### config.mk
export PLATFORM = asap7
export DESIGN_NAME = bcd_to_bin
export DESIGN_NICKNAME = d
export VERILOG_FILES = /design/src/rtl/bcd_pkg.sv /design/src/rtl/bcd_digit_adj.sv /design/src/rtl/bcd_to_bin.sv
export SDC_FILE = /design/constraint.sdc
export NUM_CORES = 1
export LEC_CHECK = 0
export ABC_AREA = 1
export BUFFER_PORTS_ARGS = -buffer_cell BUFx2_ASAP7_75t_R
export CORE_UTILIZATION = 59
export CORNER = TC
export DETAILED_ROUTE_END_ITERATION = 10
export MAX_ROUTING_LAYER = M5
export PLACE_DENSITY = 0.89
export SYNTH_ARGS = -nofsm -noshare
export SYNTH_HDL_FRONTEND = slang
export SYNTH_HIERARCHICAL = 1
export SYNTH_MINIMUM_KEEP_SIZE = 0
export SYNTH_SLANG_ARGS = --single-unit
export TNS_END_PERCENT = 100
### constraint.sdc
# times in ps, capacitances in fF
create_clock -name clk -period 270 [get_ports clk]
set_clock_uncertainty 20 [all_clocks]
set_input_delay 40.5 -clock clk [delete_from_list [all_inputs] [get_ports clk]]
set_output_delay 40.5 -clock clk [all_outputs]
set_load 0.5 [all_outputs]
### src/rtl/bcd_pkg.sv
// Shared definitions for the BCD <-> binary conversion blocks.
//   - conversion FSM state encoding
//   - digit range / reverse double-dabble adjustment constants
//   - default DIGITS/BIN_W pair, also used by the binary-to-BCD display path
package bcd_pkg;

  localparam int unsigned DEF_DIGITS = 4;
  localparam int unsigned DEF_BIN_W  = 14;
  localparam int unsigned DEF_CNT_W  = 4;

  localparam logic [3:0] DIGIT_MAX  = 4'd9;
  localparam logic [3:0] ADJ_THRESH = 4'd8;
  localparam logic [3:0] ADJ_SUB    = 4'd3;

  typedef enum logic [1:0] {
    IDLE   = 2'd0,
    SHIFT  = 2'd1,
    FINISH = 2'd2
  } state_t;

  // A nibble above 9 is not a decimal digit.
  function automatic logic digit_invalid(input logic [3:0] d);
    return (d > DIGIT_MAX);
  endfunction

endpackage

### src/rtl/bcd_digit_adj.sv
// Reverse double-dabble correction for one BCD nibble.
// After a right shift, a nibble that is >= 8 received a bit worth 8 from
// the next-higher digit that should only be worth 5, so 3 is removed.
//   i_digit : nibble after the shift
//   o_digit : corrected nibble (no borrow into neighbouring digits)
module bcd_digit_adj
  import bcd_pkg::*;
(
  input  logic [3:0] i_digit,
  output logic [3:0] o_digit
);

  assign o_digit = (i_digit >= ADJ_THRESH) ? (i_digit - ADJ_SUB) : i_digit;

endmodule

### src/rtl/bcd_to_bin.sv
// Sequential BCD-to-binary converter (reverse double-dabble).
// One right shift plus per-digit correction per cycle; BIN_W shift cycles
// followed by one FINISH cycle that publishes the result.
//   clk   : system clock, rising edge
//   rst   : asynchronous, active-high reset
//   start : conversion request, sampled only while idle
//   bcd   : packed digits, most significant digit in the top nibble
//   busy  : conversion in progress (registered)
//   done  : one-cycle pulse when bin/err update
//   bin   : converted value, held until the next done
//   err   : input contained a nibble > 9 (bin forced to 0), held with bin
module bcd_to_bin
  import bcd_pkg::*;
#(
  parameter int unsigned DIGITS = DEF_DIGITS,
  parameter int unsigned BIN_W  = DEF_BIN_W,
  parameter int unsigned CNT_W  = DEF_CNT_W
) (
  input  logic                  clk,
  input  logic                  rst,
  input  logic                  start,
  input  logic [4*DIGITS-1:0]   bcd,
  output logic                  busy,
  output logic                  done,
  output logic [BIN_W-1:0]      bin,
  output logic                  err
);

  localparam int unsigned BCD_W = 4 * DIGITS;
  localparam int unsigned SR_W  = BCD_W + BIN_W;

  state_t             r_state;
  logic [CNT_W-1:0]   r_cnt;
  logic [SR_W-1:0]    r_shift;
  logic               r_err_q;
  logic               r_busy;
  logic               r_done;
  logic [BIN_W-1:0]   r_bin;
  logic               r_err;

  state_t             w_state_nxt;
  logic [CNT_W-1:0]   w_cnt_nxt;
  logic [SR_W-1:0]    w_shift_nxt;
  logic               w_err_q_nxt;
  logic               w_busy_nxt;
  logic               w_done_nxt;
  logic [BIN_W-1:0]   w_bin_nxt;
  logic               w_err_nxt;

  logic [SR_W-1:0]    w_t;
  logic [BCD_W-1:0]   w_adj;
  logic [SR_W-1:0]    w_shifted;
  logic               w_bcd_bad;

  // Shift the whole register right; the BCD field then gets corrected per digit.
  assign w_t = r_shift >> 1;

  for (genvar g = 0; g < DIGITS; g++) begin : g_adj
    bcd_digit_adj u_adj (
      .i_digit (w_t[BIN_W + 4*g +: 4]),
      .o_digit (w_adj[4*g +: 4])
    );
  end

  assign w_shifted = {w_adj, w_t[BIN_W-1:0]};

  // Any non-decimal nibble in the request invalidates the whole conversion.
  always_comb begin
    w_bcd_bad = 1'b0;
    for (int unsigned i = 0; i < DIGITS; i++) begin
      w_bcd_bad = w_bcd_bad | digit_invalid(bcd[4*i +: 4]);
    end
  end

  // Next-state and next-register values.
  always_comb begin
    w_state_nxt = r_state;
    w_cnt_nxt   = r_cnt;
    w_shift_nxt = r_shift;
    w_err_q_nxt = r_err_q;
    w_bin_nxt   = r_bin;
    w_err_nxt   = r_err;
    w_done_nxt  = 1'b0;

    case (r_state)
      IDLE: begin
        if (start) begin
          w_shift_nxt = {bcd, {BIN_W{1'b0}}};
          w_cnt_nxt   = '0;
          w_err_q_nxt = w_bcd_bad;
          w_state_nxt = SHIFT;
        end
      end
      SHIFT: begin
        w_shift_nxt = w_shifted;
        w_cnt_nxt   = r_cnt + CNT_W'(1);
        if (r_cnt == CNT_W'(BIN_W - 1)) begin
          w_state_nxt = FINISH;
        end
      end
      FINISH: begin
        w_bin_nxt   = r_err_q ? '0 : r_shift[BIN_W-1:0];
        w_err_nxt   = r_err_q;
        w_done_nxt  = 1'b1;
        w_state_nxt = IDLE;
      end
      default: begin
        w_state_nxt = IDLE;
      end
    endcase

    // busy tracks the state being entered so it is a clean flop output.
    w_busy_nxt = (w_state_nxt != IDLE);
  end

  // State and datapath registers.
  always_ff @(posedge clk or posedge rst) begin
    if (rst) begin
      r_state <= IDLE;
      r_cnt   <= '0;
      r_shift <= '0;
      r_err_q <= 1'b0;
      r_busy  <= 1'b0;
      r_done  <= 1'b0;
      r_bin   <= '0;
      r_err   <= 1'b0;
    end else begin
      r_state <= w_state_nxt;
      r_cnt   <= w_cnt_nxt;
      r_shift <= w_shift_nxt;
      r_err_q <= w_err_q_nxt;
      r_busy  <= w_busy_nxt;
      r_done  <= w_done_nxt;
      r_bin   <= w_bin_nxt;
      r_err   <= w_err_nxt;
    end
  end

  assign busy = r_busy;
  assign done = r_done;
  assign bin  = r_bin;
  assign err  = r_err;

endmodule

======== Yosys cells after proc, flatten, opt, wreduce, memory -nomap -nowiden ========
Cells that the tools add are included.
storage, ports and cells
  flip-flop bits (word level) ............. 54
  bits of input ports ..................... 19
  output and inout port bits .............. 17
  word-level logic and storage cells ...... 46
operators by class
  $add $sub $neg .......................... 5
  $lt $le $gt $ge ......................... 8
  eq/ne operators ......................... 4
  muxes and demuxes ....................... 13
  bitwise operators ....................... 3
  reduce and logical (&&, ||, !) cells .... 5
operators by type and width
  operator                                                                             count
  30-bit one-hot mux with 2 select lines                                               1
  30-bit two-way mux                                                                   1
  4-bit two-way mux                                                                    5
  4-bit > comparator, second input constant                                            4
  14-bit two-way mux                                                                   1
  4-bit greater-or-equal comparator, second input constant                             3
  4-bit by 2-bit subtractor with 4-bit output, second input constant                   3
  4-bit one-hot mux with 2 select lines                                                1
  4-bit by 1-bit adder with 4-bit output, second input constant                        1
  4-bit == test, second input constant                                                 1
  3-bit by 4-bit greater-or-equal comparator with 1-bit output, second input constant  1
  2-bit two-way mux                                                                    2
  2-bit one-hot mux with 2 select lines                                                1
  2-bit AND reduction                                                                  2
  2-bit nonzero test                                                                   2
  3-bit by 2-bit subtractor with 4-bit output, second input constant                   1
  1-bit OR                                                                             3
  2-bit by 1-bit == test with 1-bit output, second input constant                      1
  2-bit == test, second input constant                                                 1
  2-bit zero test                                                                      1
  2-bit != test, second input constant                                                 1
  1-bit two-way mux                                                                    1

======== Depth between registers and ports, before layout ========
Gate-level depths: netlist of the first run.
  depth after elaboration ................. 4
  mapped depth ............................ 7
  gate-level depth less buffers ........... 6

======== By module ========
The synthesis of the first run kept the hierarchy.
modules (own cells, without submodules)
  module         times used  cells each  area each (µm²)  sequential area each (µm²)
  bcd_to_bin     1           233         38.404           20.470
  bcd_digit_adj  4           11          1.327            0.000

======== Least setup slack after synthesis of the first run ========
Ideal clock, no wire load.
  kind .................................... register to register
  start point ............................. reg r_state[0]
  end point ............................... reg r_shift[20]
  arrival time ............................ 185.3 ps
  path slack .............................. 41.0 ps
  stages on the path, launching flop included .. 8
  clock period less this slack ............ 229.0 ps
  cells stage by stage .................... DFFASRHQNx1 > INVx3 > OAI21x1 > BUFx12f > INVx11 > BUFx12f > OAI21x1 > OAI21x1
on the way
  cells in the longest elaborated chain, start to end .. 3
  elaborated cells on any way between the ends .. 6
  classes of those cells .................. 2 x eq/ne; 1 x mux; 3 x reduce/logical
ends and longest elaborated chain
  item                                                                         RTL line           source
  from (decl)                                                                  bcd_to_bin.sv:32   state_t r_state;
  from (signal assigned)                                                       bcd_to_bin.sv:128  r_state <= w_state_nxt;
  2-bit by 1-bit == test with 1-bit output or 2-bit zero test (tied branches)  bcd_to_bin.sv:85   case (r_state)
  2-bit nonzero test (no line) or 2-bit != test (tied branches)                -
  2-bit AND reduction (no line)                                                -
  to (signal assigned)                                                         bcd_to_bin.sv:130  r_shift <= w_shift_nxt;
  to (decl)                                                                    bcd_to_bin.sv:34   logic [SR_W-1:0] r_shift;
Parallel ways exist; a longest one is shown, timed or not.
A chain may end at the register's enable or synchronous reset.

======== Final worst setup path of the first run ========
  start point ............................. reg r_state[0]
  end point ............................... reg r_shift[15]
The elaborated chain is that of the path after synthesis.

==> summary.md, run 1 <==
| Metric | Value |
|---|---|
| Status | `completed` |
| Unrepaired setup endpoints after global routing | `no` |
| Data arrival at the endpoint of the critical path | `283 ps` |
| Worst hold path class | `input pin to flop` |
| Yosys warning count | `36` |
| Global-route wire length before repair | `roughly 1300 um` |
| Die X-Extent | `10.6 um` |
| Pre-antenna DRT Iters | `4` |
| Top delay family on crit path | `flip-flops` |
| H-tree level count | `2` |
| Final setup violation count | `0` |
| Post-route DRC violation count | `0` |
| Reg2reg start | `r_state[0]` |
| Placed instance area | `~50 um^2` |
| Starting Density | `0.612` |
| Share of the synthesized area in the top cell type | `0.468` |
| Number of global-route vias before repair | `about 2.8k` |
| Global-route usage over all layers | `0.113` |
| Worst-path cell chain | `INVx3 -> OAI21x1 -> BUFx4f -> NAND2x1 -> OAI21x1` |
| Area delta synth->final | `22.1%` |
| Placeable core region | `around 70 um^2` |
| Number of placement rows | `31` |
| End of the worst hold path | `r_err_q` |
| Average wire per standard cell | `1.59 um` |
| Worst-Skew Late Latency | `roughly 60 ps` |
| Clock transition at the registers of the reported paths | `around 55 ps` |
| Crit-path most repeated cell | `OAI21x1_ASAP7_75t_R` |
| Final hold violations | `0` |
| Worst Hold Path Cells | `6` |
| Syn Area/Cell | `~0.16 um^2` |
| Maximum fanout along the worst path | `13` |
| Proportion of layout cells with a drive suffix above 1 | `0.292` |
| Number of buffer and inverter instances along the worst setup path | `2` |
| GRT overflow | `0` |
| Maximum clock path buffer count | `2` |
| Headroom to the max-slew limit | `0.701` |
| Share of the clock period used by the worst path after layout | `0.968` |
| Filler cell count | `approximately 330` |
| Final-stage net count | `~430` |
| Detail Route Antenna Nets | `0` |
| Pin count of the biggest net entering global routing | `33` |
| TritonCTS clock tree | `done` |
| Critical hold path startpoint | `bcd[7]` |
| Flip-flop and latch count after synthesis | `54` |
| Worst reg2reg endpoint | `r_shift[15]` |
| Final Power | `1.13 mW` |
| Proportion of synthesized flip-flops having asynchronous set or reset | `1.00` |
| Count of input and output buffers | `35` |
| Most used flip-flop cell after synthesis | `DFFASRHQNx1_ASAP7_75t_R` |
| Synth top area cells | `DFFASRHQNx1_ASAP7_75t_R 47%, OAI21x1_ASAP7_75t_R 12%, OAI22x1_ASAP7_75t_R 9.3%, NAND2x1_ASAP7_75t_R 5.6%, NOR2x1_ASAP7_75t_R 5.0%` |
| Finished Cell Area | `roughly 53 um^2` |
| Commonest cells in the synthesized netlist | `54 x DFFASRHQNx1_ASAP7_75t_R, 46 x OAI21x1_ASAP7_75t_R, 39 x INVx1_ASAP7_75t_R` |
| Number of different library cells in the post-synthesis netlist | `27` |
| Count of maximum capacitance violations | `0` |
| Total vias in the final route | `approximately 2.8k` |
| Peak per-stage delay on the critical path | `just over 80 ps` |
| Number of antenna repair diodes | `0` |
| HPWL after detailed placement | `~520 um` |
| Peak Freq | `~3800 MHz` |
| Cell Pwr Density | `about 21000 mW/mm^2` |
| Final wirelength | `around 750 um` |
| Transition time at the pin with the least slew margin | `~96 ps` |
| Worst Hold Slack | `2.03 ps` |
| Required time at the endpoint of the critical path | `292 ps` |
| Number of top-level pins | `36` |
| Setup TNS | `0 ps` |
| Number of DRC markers after the initial detailed-route iteration | `85` |
| Worst Reg-to-Reg Cells | `5` |
| Syn Inst Count | `about 280` |
| Die height | `10.6 um` |
| Shortest clock period the worst path allows after layout | `between 200 and 300 ps` |
| Sequential cell area fraction in the yosys report | `0.468` |
| Most common cell in the netlist | `DFFASRHQNx1_ASAP7_75t_R` |
| Root Buffer | `BUFx2_ASAP7_75t_R` |
| Cell type contributing the most total cell area after synthesis | `DFFASRHQNx1_ASAP7_75t_R` |
| Crit. End Element | `flop` |
| Clock buffers created by TritonCTS | `5` |
| Vias per std cell | `about 6` |
| Cell leakage power | `between 30 and 40 nW` |
| Kind of critical path | `flop to flop` |
| Routability-driven placement congestion ratio | `between 0.5 and 0.6` |
| Slack of the worst reg-to-reg path | `between 8 and 9 ps` |
| Type of origin of the critical path | `flop` |
| Total number of clock tree sinks | `54` |
| Worst vdd ir | `6.52 mV` |
| Post-CTS Repair Setup Buffers | `0` |
| Final count of pins violating max slew | `0` |
| Total standard cell area after synthesis | `roughly 44 um^2` |
| Die Footprint | `113 um^2` |
| Critical Path Slowest Stage Cell | `DFFASRHQNx1_ASAP7_75t_R` |
-- metal layers --
layer  wire [um]  GRT usage  vias to the layer above
M5            18     0.0196                        0
M6             0          -                        0
M7             0          -                        -
M4            52     0.0265                       20
M2           248      0.175                     1615
M1             -          -                     1084
M3           424      0.196                      128
-- sequential cells by signal, indices dropped and copies added, names as in the netlist --
register	flops
r_shift	30
bin	14
r_cnt	4
r_state	2
busy	1
done	1
err	1
r_err_q	1
-- area by class of cell --
| type | instances | area (um^2) | area share |
|---|---|---|---|
| clock inverter | 3 | 0.744 | 0.0139 |
| multi-input combinational | 162 | 18.9 | 0.354 |
| inverter | 46 | 2.39 | 0.0448 |
| tap | 62 | 1.81 | 0.0339 |
| clock buffer | 5 | 0.365 | 0.00683 |
| timing repair buffer | 81 | 6.20 | 0.116 |
| sequential | 54 | 20.5 | 0.384 |
| tie | 57 | 2.49 | 0.0467 |
-- worst max-delay path by stage --
stage / startpoint / to / slack [ps] / cells after the start
after floorplan: r_state[0] / r_shift[20] / 41 / 7
after global placement: r_state[0] / r_shift[16] / 21 / 5
after detailed placement: r_state[0] / r_shift[22] / 14 / 5
after CTS: r_state[0] / r_shift[16] / 5 / 5
after global routing: r_state[0] / r_shift[14] / 4 / 5
final: r_state[0] / r_shift[15] / 9 / 5
-- metrics by stage --
step,setup slack [ps],utilization,instances
floorplan,41.0,-,332
global placement,20.8,0.695,426
detailed placement,14.4,0.695,426
CTS,4.51,0.747,470
global route,4.20,0.747,470
finish,8.51,0.747,470
-- tightest hold or removal path, delay by kind of cell --
family	cells	cell delay (ps)
AO/OA/AOI/OAI	2	17
buffers and inverters	2	33
AND/OR/NAND/NOR	2	17
-- cell families (layout without fill, tap and decap cells) --
group,count (synthesis),after routing,share of synthesized area
compound gates,85,85,0.245
simple gates,68,68,0.153
buf+inv,59,135,0.0974
flops,54,54,0.468
xor+xnor,9,9,0.0344
other cells,2,57,0.00200
-- where the power goes --
group / total [mW] / switching (mW) / internal (mW)
logic: 0.630 / 0.382 / 0.248
clock network: 0.113 / 0.0850 / 0.0279
registers: 0.391 / 0.0709 / 0.320
-- layout by cell type, fill, tap and decap left out, types with 7 or more instances in the layout --
master                   instances
OAI22x1_ASAP7_75t_R             28
BUFx3_ASAP7_75t_R                7
NAND2x1_ASAP7_75t_R             28
BUFx2_ASAP7_75t_R               76
DFFASRHQNx1_ASAP7_75t_R         54
TIEHIx1_ASAP7_75t_R             54
INVx1_ASAP7_75t_R               38
NOR2x1_ASAP7_75t_R              25
OAI21x1_ASAP7_75t_R             46
AOI21x1_ASAP7_75t_R              7
-- repair_timing --
item                                   4_1_cts  5_1_grt
hold buffers                                36        0
endpoints found under the hold margin       30        0
resized for setup                            0        1
setup endpoints to repair                    0        3
No activity file was read; power rests on OpenSTA's default activity.
==> run 2, diff against run 1 <==
--- a/config.mk
+++ b/config.mk
@@ -10,7 +10,6 @@
 export CORE_UTILIZATION = 59
 export CORNER = TC
 export DETAILED_ROUTE_END_ITERATION = 10
-export MAX_ROUTING_LAYER = M5
 export PLACE_DENSITY = 0.89
 export SYNTH_ARGS = -nofsm -noshare
 export SYNTH_HDL_FRONTEND = slang
==> summary.md, run 2 (synthesis results as in run 1) <==
| Metric | Value |
|---|---|
| Reg2reg start | `r_state[0]` |
| Clock buffers created by TritonCTS | `5 (unchanged)` |
| Number of global-route vias before repair | `2795 (-0.82%)` |
| Shortest clock period the worst path allows after layout | `260 ps (-1.95 ps)` |
| Status | `completed` |
| H-tree level count | `2 (unchanged)` |
| Highest-count cells in the layout ignoring fill and taps | `76 x BUFx2_ASAP7_75t_R, 54 x DFFASRHQNx1_ASAP7_75t_R, 54 x TIEHIx1_ASAP7_75t_R` |
| Clock transition at the registers of the reported paths | `54 ps (about the same)` |
| Final-stage net count | `426 (unchanged)` |
| Filler cell count | `334 (+2.1%)` |
| Average wire per standard cell | `1.53 um (-3.2%)` |
| Count of input and output buffers | `35 (unchanged)` |
| Required time at the endpoint of the critical path | `293 ps (about the same)` |
| Final hold violations | `0 (unchanged)` |
| Crit. End Element | `flop` |
| Worst-path cell chain | `INVx3 -> OAI21x1 -> BUFx4f -> NAND2x1 -> OAI21x1` |
| Final count of pins violating max slew | `0 (unchanged)` |
| Placed instance area | `49.6 um^2 (unchanged)` |
| Kind of critical path | `flop to flop` |
| Post-CTS Repair Setup Buffers | `0 (unchanged)` |
| Share of the clock period used by the worst path after layout | `0.961 (-0.00723)` |
| Count of cell instances traversed by the critical path | `5 (unchanged)` |
| Worst Reg-to-Reg Cells | `5 (unchanged)` |
| Maximum clock path buffer count | `2 (unchanged)` |
| M2 usage in global routing | `0.174 (-0.000740)` |
| Number of top-level pins | `36 (unchanged)` |
| Crit-path most repeated cell | `OAI21x1_ASAP7_75t_R` |
| Critical Path Slowest Stage Cell | `DFFASRHQNx1_ASAP7_75t_R` |
| Unrepaired setup endpoints after global routing | `no` |
| Placeable core region | `71.4 um^2 (unchanged)` |
| Maximum fanout along the worst path | `13 (unchanged)` |
| Pre-antenna DRT Iters | `2 (-2)` |
| Cell leakage power | `34.9 nW (unchanged)` |
| Area taken by flip-flops and latches | `20.5 um^2 (unchanged)` |
| Number of flip-flops under the largest register name | `30 (unchanged)` |
| Cell Pwr Density | `21200 mW/mm^2 (-0.30%)` |
| Start point of the critical path | `r_state[0]` |
| Worst Hold Path Cells | `6 (unchanged)` |
| Worst vdd ir | `5.92 mV (-9.2%)` |
| Starting Density | `0.612 (unchanged)` |
| Global-route wire length before repair | `1250 um (-2.0%)` |
| Proportion of layout cells with a drive suffix above 1 | `0.292 (unchanged)` |
| Detail Route Antenna Nets | `0 (unchanged)` |
| Global-route M3 utilization | `0.193 (-0.00279)` |
| Number of buffer and inverter instances along the worst setup path | `2 (unchanged)` |
| GRT overflow | `0 (unchanged)` |
| Routability-driven placement congestion ratio | `0.512 (-7.3%)` |
| Number of antenna repair diodes | `0 (unchanged)` |
| Pin count of the biggest net entering global routing | `33 (unchanged)` |
| Critical hold path startpoint | `bcd[7]` |
| Most frequent standard cell in the layout excluding fill and tap cells | `BUFx2_ASAP7_75t_R` |
| Transition time at the pin with the least slew margin | `94.4 ps (-1.31 ps)` |
| Peak per-stage delay on the critical path | `80 ps (about the same)` |
| Worst hold path class | `input pin to flop` |
| Top delay family on crit path | `flip-flops` |
| Die X-Extent | `10.6 um (unchanged)` |
| Share of the core filled with cells in the final layout | `0.747 (unchanged)` |
| Finished Cell Area | `53.4 um^2 (unchanged)` |
| Final wirelength | `721 um (-3.2%)` |
| Number of DRC markers after the initial detailed-route iteration | `60 (-29%)` |
| Register with the highest flop count | `r_shift` |
| Die Footprint | `113 um^2 (unchanged)` |
| Root Buffer | `BUFx2_ASAP7_75t_R` |
| Post-route DRC violation count | `0 (unchanged)` |
| Setup TNS | `0 ps (unchanged)` |
| Type of origin of the critical path | `flop` |
| Global-route usage over all layers | `0.0847 (-0.0278)` |
| Area delta synth->final | `22.1% (unchanged)` |
| Most utilized layer in the global route result | `M3` |
| Number of placement rows | `31 (unchanged)` |
| Data arrival at the endpoint of the critical path | `282 ps (about the same)` |
| Headroom to the max-slew limit | `0.705 (+0.00410)` |
| Total number of clock tree sinks | `54 (unchanged)` |
| M4 Usage GRT | `0.0232 (-0.00327)` |
| Vias per std cell | `5.99 (-1.1%)` |
| Die height | `10.6 um (unchanged)` |
| Final setup violation count | `0 (unchanged)` |
| Count of maximum capacitance violations | `0 (unchanged)` |
| Peak Freq | `3850 MHz (+0.75%)` |
| HPWL after detailed placement | `521 um (+1.1%)` |
| Worst-Skew Late Latency | `62 ps (about the same)` |
| TritonCTS clock tree | `done` |
| Total vias in the final route | `2815 (-1.1%)` |
| Footprint of the multi-input gates | `18.9 um^2 (unchanged)` |
## run 2: layer usage
metal	part of all wire	routed length (um)
M2	0.32	232
M3	0.56	406
M4	0.087	63
M5	0.025	18
M6	0	0
M7	0	0
## run 2: worst paths after layout
| kind | endpoint | slack (ps) |
|---|---|---|
| worst max-delay path | r_shift[14] | 10 |
| worst min-delay path | r_err_q | 2 |
| worst max register to register | r_shift[14] | 10 |
| worst min register to register | r_cnt[3] | 34 |
| max in group asynchronous | r_shift[28] | 188 |
| min in group asynchronous | r_shift[1] | 7 |
## run 2: worst reg2reg max path: stages, from the launching register on
cell,delay [ps]
DFFASRHQNx1_ASAP7_75t_R,80
INVx3_ASAP7_75t_R,20
OAI21x1_ASAP7_75t_R,45
BUFx4f_ASAP7_75t_R,46
NAND2x1_ASAP7_75t_R,21
OAI21x1_ASAP7_75t_R,10
## run 2: area by class of cell
class,count,share of cell area
inverter,46,0.0448
sequential,54,0.384
multi-input combinational,162,0.354
clock buffer,5,0.00683
timing repair buffer,81,0.116
tap,62,0.0339
clock inverter,3,0.0139
tie,57,0.0467
## run 2: report_power, final
| group | internal (mW) | switching, mW | total [mW] | leakage, nW |
|---|---|---|---|---|
| combinational | 0.247 | 0.381 | 0.628 | 25.4 |
| clock | 0.0278 | 0.0843 | 0.112 | 0.753 |
| sequential | 0.320 | 0.0696 | 0.390 | 8.75 |
| total | 0.596 | 0.535 | 1.13 | 34.9 |
## run 2: per-stage QoR
| step | hold WS (ps) | instances | worst slack [ps] | power [mW] |
|---|---|---|---|---|
| after floorplan | 28.2 | 332 | 41.0 | 0.973 |
| after global placement | 36.2 | 426 | 20.8 | 0.999 |
| after detailed placement | 36.7 | 426 | 14.3 | 1.02 |
| after CTS | 2.86 | 470 | 6.03 | 1.13 |
| after global routing | 1.97 | 470 | 3.36 | 1.17 |
| final | 2.19 | 470 | 10.5 | 1.13 |
## run 2: repair_timing
item                       CTS  global route
hold buffers                36             0
setup endpoints to repair    0             3
hold endpoints to repair    30             0
gates resized for setup      0             1
